## config.mk

```make
export PLATFORM = ihp-sg13g2
export DESIGN_NAME = phy_rx_unstriper_flat
export DESIGN_NICKNAME = d
export VERILOG_FILES = /design/src/rtl/phy_rx_unstriper_if.sv /design/src/rtl/phy_rx_unstriper.sv /design/src/flat_wrapper.sv
export SDC_FILE = /design/constraint.sdc
export NUM_CORES = 1
export LEC_CHECK = 0
export BUFFER_PORTS_ARGS = -buffer_cell sg13g2_buf_2
export CAP_MARGIN = 15
export CORE_UTILIZATION = 60
export CTS_CLUSTER_SIZE = 8
export DETAILED_ROUTE_END_ITERATION = 6
export GPL_ROUTABILITY_DRIVEN = 0
export PLACE_DENSITY = 0.87
export REMOVE_ABC_BUFFERS = 1
export SLEW_MARGIN = 10
export SYNTH_ARGS = -nofsm -noshare
export SYNTH_HDL_FRONTEND = slang
export SYNTH_SLANG_ARGS = --single-unit
```

## constraint.sdc

```tcl
create_clock -name clk_4f -period 2.2 [get_ports clk_4f]
set_input_delay 0.11 -clock clk_4f [delete_from_list [all_inputs] [get_ports clk_4f]]
set_output_delay 0.11 -clock clk_4f [all_outputs]
set_load 0.05 [all_outputs]
```

## src/rtl/phy_rx_unstriper_if.sv

```systemverilog
// Bus bundle for the two-lane receive un-striper: two byte lanes in,
// one reassembled word stream plus sticky overflow out.
interface phy_rx_unstriper_if;
  logic [7:0]  data_in_0;
  logic        valid_in0;
  logic [7:0]  data_in_1;
  logic        valid_in1;
  logic [31:0] data_out;
  logic        valid_out;
  logic        overflow;

  modport master (
    output data_in_0, valid_in0, data_in_1, valid_in1,
    input  data_out, valid_out, overflow
  );

  modport slave (
    input  data_in_0, valid_in0, data_in_1, valid_in1,
    output data_out, valid_out, overflow
  );
endinterface

```

## src/rtl/phy_rx_unstriper.sv

```systemverilog
// Packs two MSB-first byte lanes into 32-bit words, buffers each lane in a
// small FIFO, and re-interleaves the words lane 0 first, then alternating.
module phy_rx_unstriper #(
  parameter int unsigned FIFO_DEPTH = 4
) (
  input  logic               clk_4f,
  input  logic               reset,
  phy_rx_unstriper_if.slave  bus
);

  localparam int unsigned AW = $clog2(FIFO_DEPTH);

  typedef enum logic {
    SEL0 = 1'b0,
    SEL1 = 1'b1
  } state_t;

  state_t            r_state;
  state_t            w_state_nxt;

  logic [1:0][7:0]   w_din;
  logic [1:0]        w_vin;
  logic [1:0]        w_empty;
  logic [1:0][31:0]  w_head;
  logic [1:0]        w_pop;
  logic [1:0]        w_drop;

  logic [31:0]       r_data_out;
  logic              r_valid_out;
  logic              r_overflow;

  assign w_din = {bus.data_in_1, bus.data_in_0};
  assign w_vin = {bus.valid_in1, bus.valid_in0};

  for (genvar g = 0; g < 2; g++) begin : g_lane
    logic [1:0]  r_cnt;
    logic [23:0] r_part;
    logic [31:0] r_mem [FIFO_DEPTH];
    logic [AW:0] r_wp;
    logic [AW:0] r_rp;
    logic        w_push;
    logic        w_full;
    logic        w_wr;

    assign w_push    = w_vin[g] && (r_cnt == 2'd3);
    assign w_full    = (r_wp[AW] != r_rp[AW]) && (r_wp[AW-1:0] == r_rp[AW-1:0]);
    // A pop on the same edge frees the head slot, so a push into a full FIFO is still accepted.
    assign w_wr      = w_push && (!w_full || w_pop[g]);
    assign w_drop[g] = w_push && w_full && !w_pop[g];
    assign w_empty[g] = (r_wp == r_rp);
    assign w_head[g]  = r_mem[r_rp[AW-1:0]];

    always_ff @(posedge clk_4f or posedge reset) begin
      if (reset) begin
        r_cnt  <= '0;
        r_part <= '0;
      end else if (w_vin[g]) begin
        r_cnt <= r_cnt + 2'd1;
        case (r_cnt)
          2'd0:    r_part[23:16] <= w_din[g];
          2'd1:    r_part[15:8]  <= w_din[g];
          2'd2:    r_part[7:0]   <= w_din[g];
          default: ;
        endcase
      end
    end

    always_ff @(posedge clk_4f or posedge reset) begin
      if (reset) begin
        r_wp <= '0;
        r_rp <= '0;
      end else begin
        if (w_wr)
          r_wp <= r_wp + 1'b1;
        if (w_pop[g])
          r_rp <= r_rp + 1'b1;
      end
    end

    always_ff @(posedge clk_4f) begin
      if (w_wr)
        r_mem[r_wp[AW-1:0]] <= {r_part, w_din[g]};
    end
  end

  always_ff @(posedge clk_4f or posedge reset) begin
    if (reset)
      r_state <= SEL0;
    else
      r_state <= w_state_nxt;
  end

  always_comb begin
    w_state_nxt = r_state;
    case (r_state)
      SEL0:    if (!w_empty[0]) w_state_nxt = SEL1;
      SEL1:    if (!w_empty[1]) w_state_nxt = SEL0;
      default: w_state_nxt = SEL0;
    endcase
  end

  always_comb begin
    w_pop    = '0;
    w_pop[0] = (r_state == SEL0) && !w_empty[0];
    w_pop[1] = (r_state == SEL1) && !w_empty[1];
  end

  always_ff @(posedge clk_4f or posedge reset) begin
    if (reset) begin
      r_data_out  <= '0;
      r_valid_out <= 1'b0;
      r_overflow  <= 1'b0;
    end else begin
      r_valid_out <= |w_pop;
      if (|w_pop)
        r_data_out <= w_pop[1] ? w_head[1] : w_head[0];
      r_overflow <= r_overflow | (|w_drop);
    end
  end

  assign bus.data_out  = r_data_out;
  assign bus.valid_out = r_valid_out;
  assign bus.overflow  = r_overflow;

endmodule

```

## src/flat_wrapper.sv

```systemverilog
// flat-port wrapper written by rule: the top's interface ports become plain ports
module phy_rx_unstriper_flat 
#(
  parameter int unsigned FIFO_DEPTH = 4
)
  (clk_4f, reset, bus_data_in_0, bus_valid_in0, bus_data_in_1, bus_valid_in1, bus_data_out, bus_valid_out, bus_overflow);
  phy_rx_unstriper_if bus_i ();
  input  logic clk_4f;
  input  logic reset;
  input wire logic [$bits(bus_i.data_in_0)-1:0] bus_data_in_0;
  input wire logic [$bits(bus_i.valid_in0)-1:0] bus_valid_in0;
  input wire logic [$bits(bus_i.data_in_1)-1:0] bus_data_in_1;
  input wire logic [$bits(bus_i.valid_in1)-1:0] bus_valid_in1;
  output wire logic [$bits(bus_i.data_out)-1:0] bus_data_out;
  output wire logic [$bits(bus_i.valid_out)-1:0] bus_valid_out;
  output wire logic [$bits(bus_i.overflow)-1:0] bus_overflow;
  assign bus_i.data_in_0 = bus_data_in_0;
  assign bus_i.valid_in0 = bus_valid_in0;
  assign bus_i.data_in_1 = bus_data_in_1;
  assign bus_i.valid_in1 = bus_valid_in1;
  assign bus_data_out = bus_i.data_out;
  assign bus_valid_out = bus_i.valid_out;
  assign bus_overflow = bus_i.overflow;
  phy_rx_unstriper #(.FIFO_DEPTH(FIFO_DEPTH)) u_core (.clk_4f(clk_4f), .reset(reset), .bus(bus_i));
endmodule
```

* Yosys cells after proc, flatten, opt, wreduce, memory -nomap -nowiden
Memories as Yosys holds them, arrays and structs flattened. Index checks and enable logic that the tools add are counted. W data, S select, Z words.
Storage, ports and cells: bits in registers 99, memory bits (writable) 256, input port bits 20, logic and storage cells 76, memories kept 2
Memories:
- u_core.g_lane[0].r_mem | depth 4, width 32, rd ports 1, clocked after Yosys merged registers in 0, wr ports 1, RTL line phy_rx_unstriper.sv:38 | logic [31:0] r_mem [FIFO_DEPTH];
- u_core.g_lane[1].r_mem | depth 4, width 32, rd ports 1, clocked after Yosys merged registers in 0, wr ports 1, RTL line phy_rx_unstriper.sv:38
Operators by class: add/subtract/negate cells 6, equal/unequal tests 12, muxes and demuxes 8, bitwise operators 2, reduce and logical (&&, ||, !) cells 30
Operators with widths (number):
- $mux W32 | 1
- $add A3 B1 Y3 const B | 4
- $logic_and A1 B1 Y1 | 12
- $reduce_and A2 Y1 | 6
- $eq A2 B2 Y1 const B | 4
- $eq A3 B3 Y1 | 2
- $logic_not A1 Y1 | 6
- $mux W1 | 6
- $add A2 B1 Y2 const B | 2
- $eq A2 B1 Y1 const B | 2
- $eq A2 B2 Y1 | 2
- $logic_not A2 Y1 | 2
- $reduce_or A2 Y1 | 2
- $logic_or A1 B1 Y1 | 2
- $ne A1 B1 Y1 | 2
- $pmux W1 S2 | 1
- $not A1 Y1 | 1
- $or A1 B1 Y1 | 1

* Logic depth before layout (Yosys ltp)
Gate-level depths: netlist (run 1).
word-level depth 7, depth in mapped cells 9

* Worst setup path before layout (run 1)
Ideal clock, no wire load.
path type register to register, from register u_core.g_lane[1].r_rp[1], to memory u_core.g_lane[1].r_mem[0][1], setup time 122 ps, arrival 1134 ps, data required time 2078 ps, path slack 944 ps, cell stages (with the launch flop) 8, path buffers 2, period minus slack after synthesis 1256 ps, cell sequence dfrbpq_1 > buf_16 > xor2_1 > nor4_2 > or2_1 > nor3_2 > buf_8 > mux2_1
Between the ends: word-level cells in the longest chain between the ends 7
RTL lines:
- start: declaration | RTL line phy_rx_unstriper.sv:40 | logic [AW:0] r_rp;
- start signal: assignment | RTL line phy_rx_unstriper.sv:76 | r_rp <= r_rp + 1'b1;
- $eq A3 B3 Y1 / $eq A2 B2 Y1 (equally long branches) | RTL line phy_rx_unstriper.sv:50, phy_rx_unstriper.sv:46
- $logic_not A1 Y1 / $logic_and A1 B1 Y1 (equally long branches)
- $logic_and A1 B1 Y1 / $logic_not A1 Y1 (equally long branches) | RTL line phy_rx_unstriper.sv:105, phy_rx_unstriper.sv:48
- $logic_or A1 B1 Y1 * | RTL line phy_rx_unstriper.sv:48 | assign w_wr = w_push && (!w_full || w_pop[g]);
- $logic_and A1 B1 Y1 * | RTL line phy_rx_unstriper.sv:48
- $mux W1 * | RTL line phy_rx_unstriper.sv:81 | if (w_wr)
- $mux W1 (implied by the code) * | RTL line phy_rx_unstriper.sv:82 | r_mem[r_wp[AW-1:0]] <= {r_part, w_din[g]};
- end: declaration | RTL line phy_rx_unstriper.sv:38
Every way passes the cells marked *; elsewhere a longest branch is shown, timed or not.

* Worst setup path after layout (run 1)
from input bus_valid_in0, to memory u_core.g_lane[0].r_mem[3][25]
Between the ends: word-level cells in the longest chain between the ends 4
RTL lines:
- start: declaration | RTL line flat_wrapper.sv:11 | input wire logic [$bits(bus_i.valid_in0)-1:0] bus_valid_in0;
- $logic_and A1 B1 Y1 | RTL line phy_rx_unstriper.sv:45 | assign w_push = w_vin[g] && (r_cnt == 2'd3);
- $logic_and A1 B1 Y1 | RTL line phy_rx_unstriper.sv:48
- $mux W1 | RTL line phy_rx_unstriper.sv:81
- $mux W1 (implied by the code) | RTL line phy_rx_unstriper.sv:82
- end: declaration | RTL line phy_rx_unstriper.sv:38
No other way between the ends.

==> results of run 1 <==
## synth_stat cells, types with 7 or more instances
cell type  instances  share of area (%)
buf_2             20               0.64
buf_8             17                1.4
xor2_1            10               0.51
nand2_1           11               0.28
mux4_1            64                8.6
mux2_1           305                 20
a21oi_1            7               0.22
inv_1              9               0.17
buf_1             36               0.92
dfrbpq_1         355                 61
xnor2_1           13               0.67
nor3_1            35                1.1
buf_4             12               0.62
nor2_1            92                2.4
## stage by stage
stage | instance area, um2 | power, W | hold WS, ps | cells
floorplan | 29100 | 0.0195 | 189 | 1187
global placement | 30400 | 0.0211 | 278 | 1339
detailed placement | 30400 | 0.0213 | 278 | 1339
CTS | 32800 | 0.0267 | 13.2 | 1399
global route | 32800 | 0.0277 | 13.7 | 1400
finish | 32800 | 0.0266 | 39.2 | 1400
## power by group
part           switching (W)  total (W)  internal (W)
combinational        0.00298    0.00674       0.00376
clock                0.00183    0.00535       0.00352
sequential           0.00145     0.0146        0.0131
total                0.00626     0.0266        0.0204
## per-layer routing
layer / vias up / global-route usage, %
Metal1: 4495 / -
Metal2: 3918 / 23.4
Metal3: 84 / 14.2
Metal4: 0 / 0.0271
Metal5: - / 0
## timing repair
item                                    CTS  global route
endpoints found under the setup margin    0             0
endpoints found under the hold margin     2             1
hold buffers                              2             1
## registers in the layout (all words and copies together) (netlist names)
signal and flops:
u_core.bus.overflow 1, u_core.r_state 1, u_core.g_lane.r_wp 6, u_core.g_lane.r_cnt 4, u_core.bus.data_out 32, u_core.g_lane.r_mem 256
u_core.bus.valid_out 1, u_core.g_lane.r_rp 6, u_core.g_lane.r_part 48
## final timing paths
path | end | slack, ps | cells after the start
max reg2reg | u_core.g_lane[0].r_mem[3][25] | 420 | 5
min | u_core.g_lane[0].r_mem[3][2] | 40 | 2
max in group asynchronous | u_core.g_lane[1].r_part[10] | 1320 | 5
min reg2reg | u_core.g_lane[0].r_wp[2] | 280 | 1
max | u_core.g_lane[0].r_mem[3][25] | 420 | 7
min in group asynchronous | u_core.g_lane[0].r_part[11] | 240 | 2
## worst max-delay path, stage by stage
cell and delay (ps):
dlygate4sd3_1 350, buf_2 100, and3_2 160, nand2_1 100, nor3_1 600, buf_1 340
mux2_1 210
## cell families after synthesis
| group | count (synthesis) |
|---|---|
| XOR/XNOR | 23 |
| multiplexers | 369 |
| other | 1 |
| flip-flops | 355 |
| buffers and inverters | 95 |
| AND/OR/NAND/NOR | 162 |
| AO/OA/AOI/OAI | 13 |
## final cells by class
class                           count  area (um2)  share of cell area (%)
Sequential cell                   355       17400                    52.9
Multi-Input combinational cell    567        9790                    29.8
Clock buffer                       58        2430                    7.41
Tie cell                          256        1860                    5.66
Timing Repair Buffer              155        1320                    4.03
Inverter                            9        49.0                   0.149
==> metrics.csv, run 1 <==
stage,metric,value,unit
layout,# diodes,0,
grt,GRT Residual Overflow,0,
min_path,Min-Delay Startpoint,bus_data_in_0[2],
yosys,area of the mapped netlist,0.0283,mm2
power,Leak,1130,nW
grt,largest net degree at the start of global routing,9,
yosys,Simple-Gate Fraction of Synth Area,4.82,%
floorplanning,Die Height,252,um
floorplanning,area of the die,0.0636,mm2
sta,Worst slew margin,70.0,%
clock_network,TritonCTS Buffers,54,
placement,pre-CTS setup slack,421,ps
clock_network,clock latency on the worst-skew pair,320,ps
layout,Area Overhead vs Synth,16.1,%
routing,Metal4 wire len,529,um
routing,WL Metal2,25300,um
yosys,Mapped Cells,1018,
yosys,XOR/XNOR Fraction of Synth Area,1.18,%
floorplanning,core area,0.0466,mm2
yosys,Synth Area per Inst,27.8,um2
sta,PnR worst setup slack,419,ps
routing,via density per instance,6.07,
critical_path,crit path launch type,input pin,
sta,Setup Total Neg Slack,0,ps
routing,drt wl/cell,32.0,um
yosys,number of synthesized register bits,355,
yosys,distinct cell type count of the synthesized netlist,32,
sta,fin crit share,80.9,%
sta,fmax,562,MHz
layout,"most common cell after layout, fill and taps aside",dfrbpq_1,
critical_path,"Worst Path Class, Setup",input pin to flip-flop,
clock_network,Max clock buf depth,3,
clock_network,post-cts resize count,0,
critical_path,worst-path maximum fanout,6,
flow_run,Max Cap Viol,0,
yosys,compound-gate portion of the synthesized area,0.423,%
routing,uppermost routed layer,Metal4,
grt,Overall Global Routing Usage,9.18,%
clock_network,Post-CTS Setup Bufs,0,
critical_path,Worst Setup End Kind,flip-flop,
routing,DR vias,8497,
placement,IO buf count,53,
yosys,ys flop type,dfrbpq_1,
layout,final net count,1418,
grt,global-route wire length before repair,69400,um
routing,Antenna Violating Nets Remaining,0,
power,Pwr Density,811,mW/mm2
sta,Pins Over Slew Limit,0,
run_status,status,"finished, final reports clean",
sta,RSZ-0062 raised after global routing,false,
yosys,mux share of post-synthesis cell area,28.2,%
yosys,post-synthesis sequential area ratio,61.5,%
layout,filler cell count in the final layout,1818,
yosys,Yosys warning total,1,
clock_network,clk slew on worst S/H paths,30,ps
routing,final wirelength,44800,um
layout,post-layout util,70.4,%
critical_path,FF-to-FF Start,u_core.g_lane[0].r_cnt[1],
critical_path,Critical Path AT,1980,ps
routing,Iter 0 DRT Violations,393,
clock_network,clk root buf,buf_8,
floorplanning,Ports,54,
layout,share of layout cells above drive strength 1,9.64,%
grt,initial antenna violation count,0,
routing,DR pass1 iterations,6,
clock_network,CTS tree,done,
sta,clock skew,9.29,ps
yosys,main combinational cell family by area after synthesis,multiplexers,
min_path,Hold WC Path Type,input pin to flip-flop,
placement,DP HPWL,32400,um
power,Worst VDD drop,6.46,mV
sta,endpoints failing hold,0,
sta,Worst-Margin Slew,751,ps
grt,number of global-route vias before repair,9450,
floorplanning,Well Taps,0,
routing,Metal3 WL post-DR,18900,um
floorplanning,DIE WIDTH,252,um
sta,Final min period,1780,ps
critical_path,Setup crit start,bus_valid_in0,
floorplanning,FP Rows,57,
clock_network,H-Tree Depth,3,
sta,max-fanout violation count,0,
clock_network,CTS sink cnt,355,
layout,"commonest non-fill, non-tap cells in the layout","dfrbpq_1, mux2_1, tiehi",
routing,DRC viols,0,
floorplanning,initial core utilization,60.7,%
critical_path,CP Data Required Time,2400,ps
sta,final setup violating endpoints,0,
(Power assumes the default switching activity.)
==> run 2: changes to the inputs <==
ABC_AREA = 1   (was default)
clock period = 1.8 ns   (was 2.2 ns; I/O delays follow)
==> metrics.csv, run 2 <==
stage,metric,value,unit
min_path,Hold WC Path Type,input pin to flip-flop,
critical_path,CP most frequent cell,nand2_1,
yosys,most frequent cells after synthesis,"nand2_1, dfrbpq_1, o21ai_1",
yosys,area of the mapped netlist,0.0314,mm2
critical_path,"delay-heaviest family, CP",buffers and inverters,
sta,fin crit share,87.6,%
sta,Worst-Margin Slew,436,ps
floorplanning,Die Height,264,um
floorplanning,Ports,54,
run_status,status,"finished, final reports clean",
power,Worst VDD drop,49.8,mV
power,Cell Int Power,0.0231,W
grt,initial antenna violation count,0,
layout,post-route insts no fill,2349,
placement,placed insts,2281,
power,Gate power share,27.5,%
critical_path,crit path launch type,flip-flop,
clock_network,Max clock buf depth,3,
clock_network,CTS sink cnt,355,
power,Leak,1250,nW
grt,number of global-route vias before repair,13800,
sta,Worst slew margin,82.6,%
layout,share of layout cells above drive strength 1,12.3,%
clock_network,clk root buf,buf_8,
routing,DRC viols,0,
routing,via density per instance,5.96,
layout,Area Overhead vs Synth,13.6,%
sta,endpoints failing hold,0,
critical_path,"Worst Path Class, Setup",flip-flop to flip-flop,
sta,clock skew,7.91,ps
yosys,Yosys top cell by area,dfrbpq_1,
layout,final net count,2367,
critical_path,FF-to-FF Start,u_core.g_lane[0].r_rp[1],
critical_path,Setup crit start,u_core.g_lane[0].r_rp[1],
floorplanning,core area,0.0518,mm2
sta,Hold Slack,62.9,ps
routing,final wirelength,58100,um
grt,GRT Residual Overflow,0,
yosys,largest cells by area after synthesis,"dfrbpq_1, nand2_1, o21ai_1, nand2_2, nand3_1",
yosys,post-synthesis sequential area ratio,55.3,%
power,Pwr Density,918,mW/mm2
floorplanning,DIE WIDTH,264,um
power,clock power share,20.0,%
flow_run,Max Cap Viol,0,
grt,Overall Global Routing Usage,11.0,%
sta,RSZ-0062 raised after global routing,false,
grt,largest net degree at the start of global routing,9,
routing,DR pass1 iterations,5,
layout,# diodes,0,
power,Switching Fraction,29.6,%
routing,Antenna Violating Nets Remaining,0,
critical_path,worst-path maximum fanout,8,
power,Reg power frac,52.5,%
yosys,number of synthesized register bits,355,
power,sw power,0.00971,W
yosys,ys flop type,dfrbpq_1,
floorplanning,FP Rows,60,
critical_path,Worst Setup End Kind,flip-flop,
sta,Final min period,1580,ps
sta,final setup violating endpoints,0,
placement,IO buf count,53,
sta,Pins Over Slew Limit,0,
critical_path,Setup crit end,u_core.bus.data_out[16],
placement,DP HPWL,44100,um
critical_path,CP Data Required Time,2000,ps
sta,fmax,634,MHz
floorplanning,area of the die,0.0696,mm2
layout,"most common cell after layout, fill and taps aside",nand2_1,
layout,"commonest non-fill, non-tap cells in the layout","nand2_1, dfrbpq_1, o21ai_1",
critical_path,Critical Path AT,1780,ps
yosys,cell with the most instances after synthesis,nand2_1,
yosys,Synth Area per Inst,16.6,um2
critical_path,worst-path cell chain,buf_1 > inv_4 > nor2_2 > buf_1 > buf_2 > nand2_1 > o21ai_1 > nor2_1 > nand2_1 > nand3_1 > nand2_1,
yosys,Mapped Cells,1895,
critical_path,Reg-to-Reg End,u_core.bus.data_out[16],
critical_path,worst path bufs/invs,4,
clock_network,TritonCTS Buffers,54,
floorplanning,initial core utilization,60.6,%
critical_path,critical path depth,11,
yosys,Yosys warning total,1,
clock_network,CTS tree,done,
yosys,Yosys top cell area share,55.3,%
routing,drt wl/cell,24.7,um
clock_network,clock latency on the worst-skew pair,320,ps
clock_network,clk slew on worst S/H paths,30,ps
critical_path,CP max stage cell,dfrbpq_1,
clock_network,H-Tree Depth,3,
yosys,distinct cell type count of the synthesized netlist,28,
critical_path,r2r worst-path depth,11,
sta,max-fanout violation count,0,
critical_path,FF-to-FF setup slack,220,ps
layout,max reg flops,256,
grt,global-route wire length before repair,92600,um
floorplanning,Well Taps,0,
routing,Iter 0 DRT Violations,943,
routing,DR vias,14000,
layout,post-layout util,68.9,%
power,total power draw,0.0328,W
critical_path,CP peak stage delay,280,ps
run 2: kinds of logic after synthesis:
logic type | share of synthesized area (%)
simple gates | 23.1
compound gates | 10.4
flops | 55.3
buf+inv | 10.2
xor+xnor | 0.831
other cells | 0.0231
run 2: worst min-delay path by stage:
| stage | from | endpoint | slack, ps | depth (start not counted) |
|---|---|---|---|---|
| 4_1_cts | bus_data_in_0[1] | u_core.g_lane[0].r_mem[3][1] | 40 | 3 |
| 3_3_place_gp | bus_valid_in1 | u_core.g_lane[1].r_cnt[0] | 260 | 2 |
| 2_1_floorplan | bus_valid_in0 | u_core.g_lane[0].r_cnt[0] | 170 | 1 |
| 5_1_grt | bus_data_in_0[1] | u_core.g_lane[0].r_mem[3][1] | 50 | 3 |
| 3_5_place_dp | bus_valid_in0 | u_core.g_lane[0].r_cnt[0] | 270 | 2 |
| 6_report | bus_data_in_0[1] | u_core.g_lane[0].r_mem[3][1] | 60 | 3 |
run 2: metal layers:
metal | vias up | wire [um] | track usage (%)
Metal2 | 6374 | 31400 | 29.5
Metal3 | 580 | 23000 | 15.6
Metal5 | - | 12 | 0
Metal1 | 7034 | - | -
Metal4 | 2 | 3610 | 0.384
run 2: repair_timing:
action / in CTS / in global routing
hold endpoints to repair: 31 / 0
resized for setup: 0 / 0
setup buffers: 0 / 0
hold buffers: 10 / 0
run 2: metrics by stage:
stage / setup WS (ps) / instance area, um2 / TNS (ps)
4_1_cts: 238 / 35700 / 0
5_1_grt: 131 / 35700 / 0
2_1_floorplan: -1330 / 31000 / -212850
3_5_place_dp: 254 / 33100 / 0
6_report: 224 / 35700 / 0
3_3_place_gp: 302 / 33100 / 0
run 2: cell type report:
type	instances	area [um2]
tie cells	256	1860
repair buffers	272	2250
fillers	2332	16100
flip-flops and latches	355	17400
multi-input cells	1238	10800
clock buffers	58	2430
inverters	170	958
run 2: power groups by stage:
stage,registers (W),logic (W),clock network (W)
6_report,0.0172,0.00900,0.00657
5_1_grt,0.0174,0.0101,0.00685
4_1_cts,0.0172,0.00895,0.00658
3_5_place_dp,0.0172,0.00880,0
3_3_place_gp,0.0171,0.00844,0
2_1_floorplan,0.0175,0.00518,0
run 2: worst min-delay path: cells and delay by family:
kind,cells,cell delay [ps]
compound gates,1,90
buf+inv,2,170
==> run 3: changes to the inputs <==
CELL_PAD_IN_SITES_DETAIL_PLACEMENT = 1   (was default)
CELL_PAD_IN_SITES_GLOBAL_PLACEMENT = 1   (was default)
CORE_UTILIZATION = 50   (was 60)
PLACE_DENSITY = 0.88   (was 0.87)
==> metrics.csv, run 3 (synthesis gave the netlist of run 2 again) <==
stage,metric,value,unit
clock_network,H-Tree Depth,3,
grt,number of global-route vias before repair,14300,
grt,global-route wire length before repair,104000,um
min_path,Hold WC Path Type,input pin to flip-flop,
layout,# diodes,0,
floorplanning,area of the die,0.0816,mm2
sta,final setup violating endpoints,0,
critical_path,worst path bufs/invs,2,
min_path,worst hold stages,3,
routing,via density per instance,5.92,
critical_path,r2r worst-path depth,8,
layout,"commonest non-fill, non-tap cells in the layout","nand2_1, dfrbpq_1, o21ai_1",
sta,max-fanout violation count,0,
flow_run,Max Cap Viol,0,
sta,RSZ-0062 raised after global routing,false,
layout,final net count,2365,
layout,Area Overhead vs Synth,13.6,%
layout,share of layout cells above drive strength 1,12.2,%
critical_path,crit path launch type,flip-flop,
layout,max reg flops,256,
floorplanning,Well Taps,0,
floorplanning,DIE WIDTH,286,um
clock_network,TritonCTS Buffers,54,
sta,Pins Over Slew Limit,0,
clock_network,clock latency on the worst-skew pair,330,ps
clock_network,clk slew on worst S/H paths,30,ps
placement,pre-CTS setup slack,238,ps
clock_network,CTS sink cnt,355,
clock_network,Max clock buf depth,3,
sta,endpoints failing hold,0,
clock_network,Post-CTS Setup Bufs,0,
critical_path,CP Data Required Time,1990,ps
sta,Worst slew margin,79.6,%
power,Worst VDD drop,26.2,mV
grt,Overall Global Routing Usage,10.8,%
routing,DR pass1 iterations,5,
critical_path,CP most frequent cell,buf_1,
critical_path,"delay-heaviest family, CP",buffers and inverters,
sta,fin crit share,88.9,%
critical_path,Critical Path AT,1790,ps
placement,area post-placement,0.0331,mm2
floorplanning,initial core utilization,51.1,%
placement,DP HPWL,48500,um
critical_path,critical path depth,8,
placement,IO buf count,53,
sta,PnR worst setup slack,199,ps
sta,Worst-Margin Slew,512,ps
grt,largest net degree at the start of global routing,9,
run_status,status,"finished, final reports clean",
layout,Final Cell Area,0.0357,mm2
routing,final wirelength,67000,um
critical_path,Worst Setup End Kind,flip-flop,
critical_path,worst-path cell chain,xor2_1 > nor2_2 > nand2_2 > nand3_1 > buf_1 > buf_1 > nand2_1 > o21ai_1,
grt,GRT Residual Overflow,0,
routing,DRC viols,0,
critical_path,CP peak stage delay,320,ps
grt,initial antenna violation count,0,
sta,fmax,625,MHz
sta,Final min period,1600,ps
routing,Antenna Violating Nets Remaining,0,
power,Pwr Density,930,mW/mm2
sta,clock skew,11.4,ps
layout,"most common cell after layout, fill and taps aside",nand2_1,
floorplanning,Ports,54,
power,Leak,1560,nW
critical_path,worst-path maximum fanout,8,
critical_path,CP max stage cell,dfrbpq_1,
routing,DR vias,13900,
routing,drt wl/cell,28.5,um
routing,Iter 0 DRT Violations,854,
layout,post-layout util,58.1,%
floorplanning,FP Rows,65,
floorplanning,core area,0.0614,mm2
critical_path,"Worst Path Class, Setup",flip-flop to flip-flop,
floorplanning,Die Height,286,um
clock_network,clk root buf,buf_8,
clock_network,CTS tree,done,
run 3: per-layer routing:
metal	wire length, um	vias to the layer above	global-route usage (%)
Metal1	-	7044	-
Metal2	39100	6570	29.5
Metal3	26000	267	14.9
Metal4	1830	8	0.158
Metal5	48	-	0
run 3: layout make-up:
type / count / area [um2]
fill: 4105 / 25700
sequential: 355 / 17400
multi-input combinational: 1238 / 10800
clock buffer: 58 / 2430
timing repair buffer: 270 / 2260
tie: 256 / 1860
inverter: 170 / 958
run 3: final timing paths:
kind	startpoint	endpoint	slack [ps]
max	u_core.g_lane[0].r_rp[1]	u_core.g_lane[0].r_mem[2][6]	200
min	bus_data_in_0[1]	u_core.g_lane[0].r_part[1]	70
max reg2reg	u_core.g_lane[0].r_rp[1]	u_core.g_lane[0].r_mem[2][6]	200
min reg2reg	u_core.g_lane[1].r_mem[1][13]	u_core.g_lane[1].r_mem[1][13]	290
max in group asynchronous	reset	u_core.bus.data_out[2]	1020
min in group asynchronous	reset	u_core.bus.data_out[6]	240
run 3: timing repair:
action	4_1_cts	5_1_grt
hold buffers	10	0
endpoints found under the hold margin	30	0
setup endpoints to repair	0	0
resized for setup	0	0
run 3: report_power, final:
group | internal [W] | total [W] | switching (W)
registers | 0.0156 | 0.0173 | 0.00161
logic | 0.00311 | 0.00935 | 0.00624
clock network | 0.00430 | 0.00662 | 0.00232
total | 0.0231 | 0.0332 | 0.0102
run 3: per-stage QoR:
step	std cells	TNS (ps)	hold WS, ps	power [W]
4_1_cts	2347	0	41.8	0.0332
6_report	2347	0	71.1	0.0332
3_3_place_gp	2279	0	268	0.0258
2_1_floorplan	2019	-212850	169	0.0227
5_1_grt	2347	0	49.6	0.0348
3_5_place_dp	2279	0	273	0.0263
run 3: worst min-delay path, cell delays in order:
cell and delay (ps):
buf_2 60, inv_1 130, o21ai_1 90
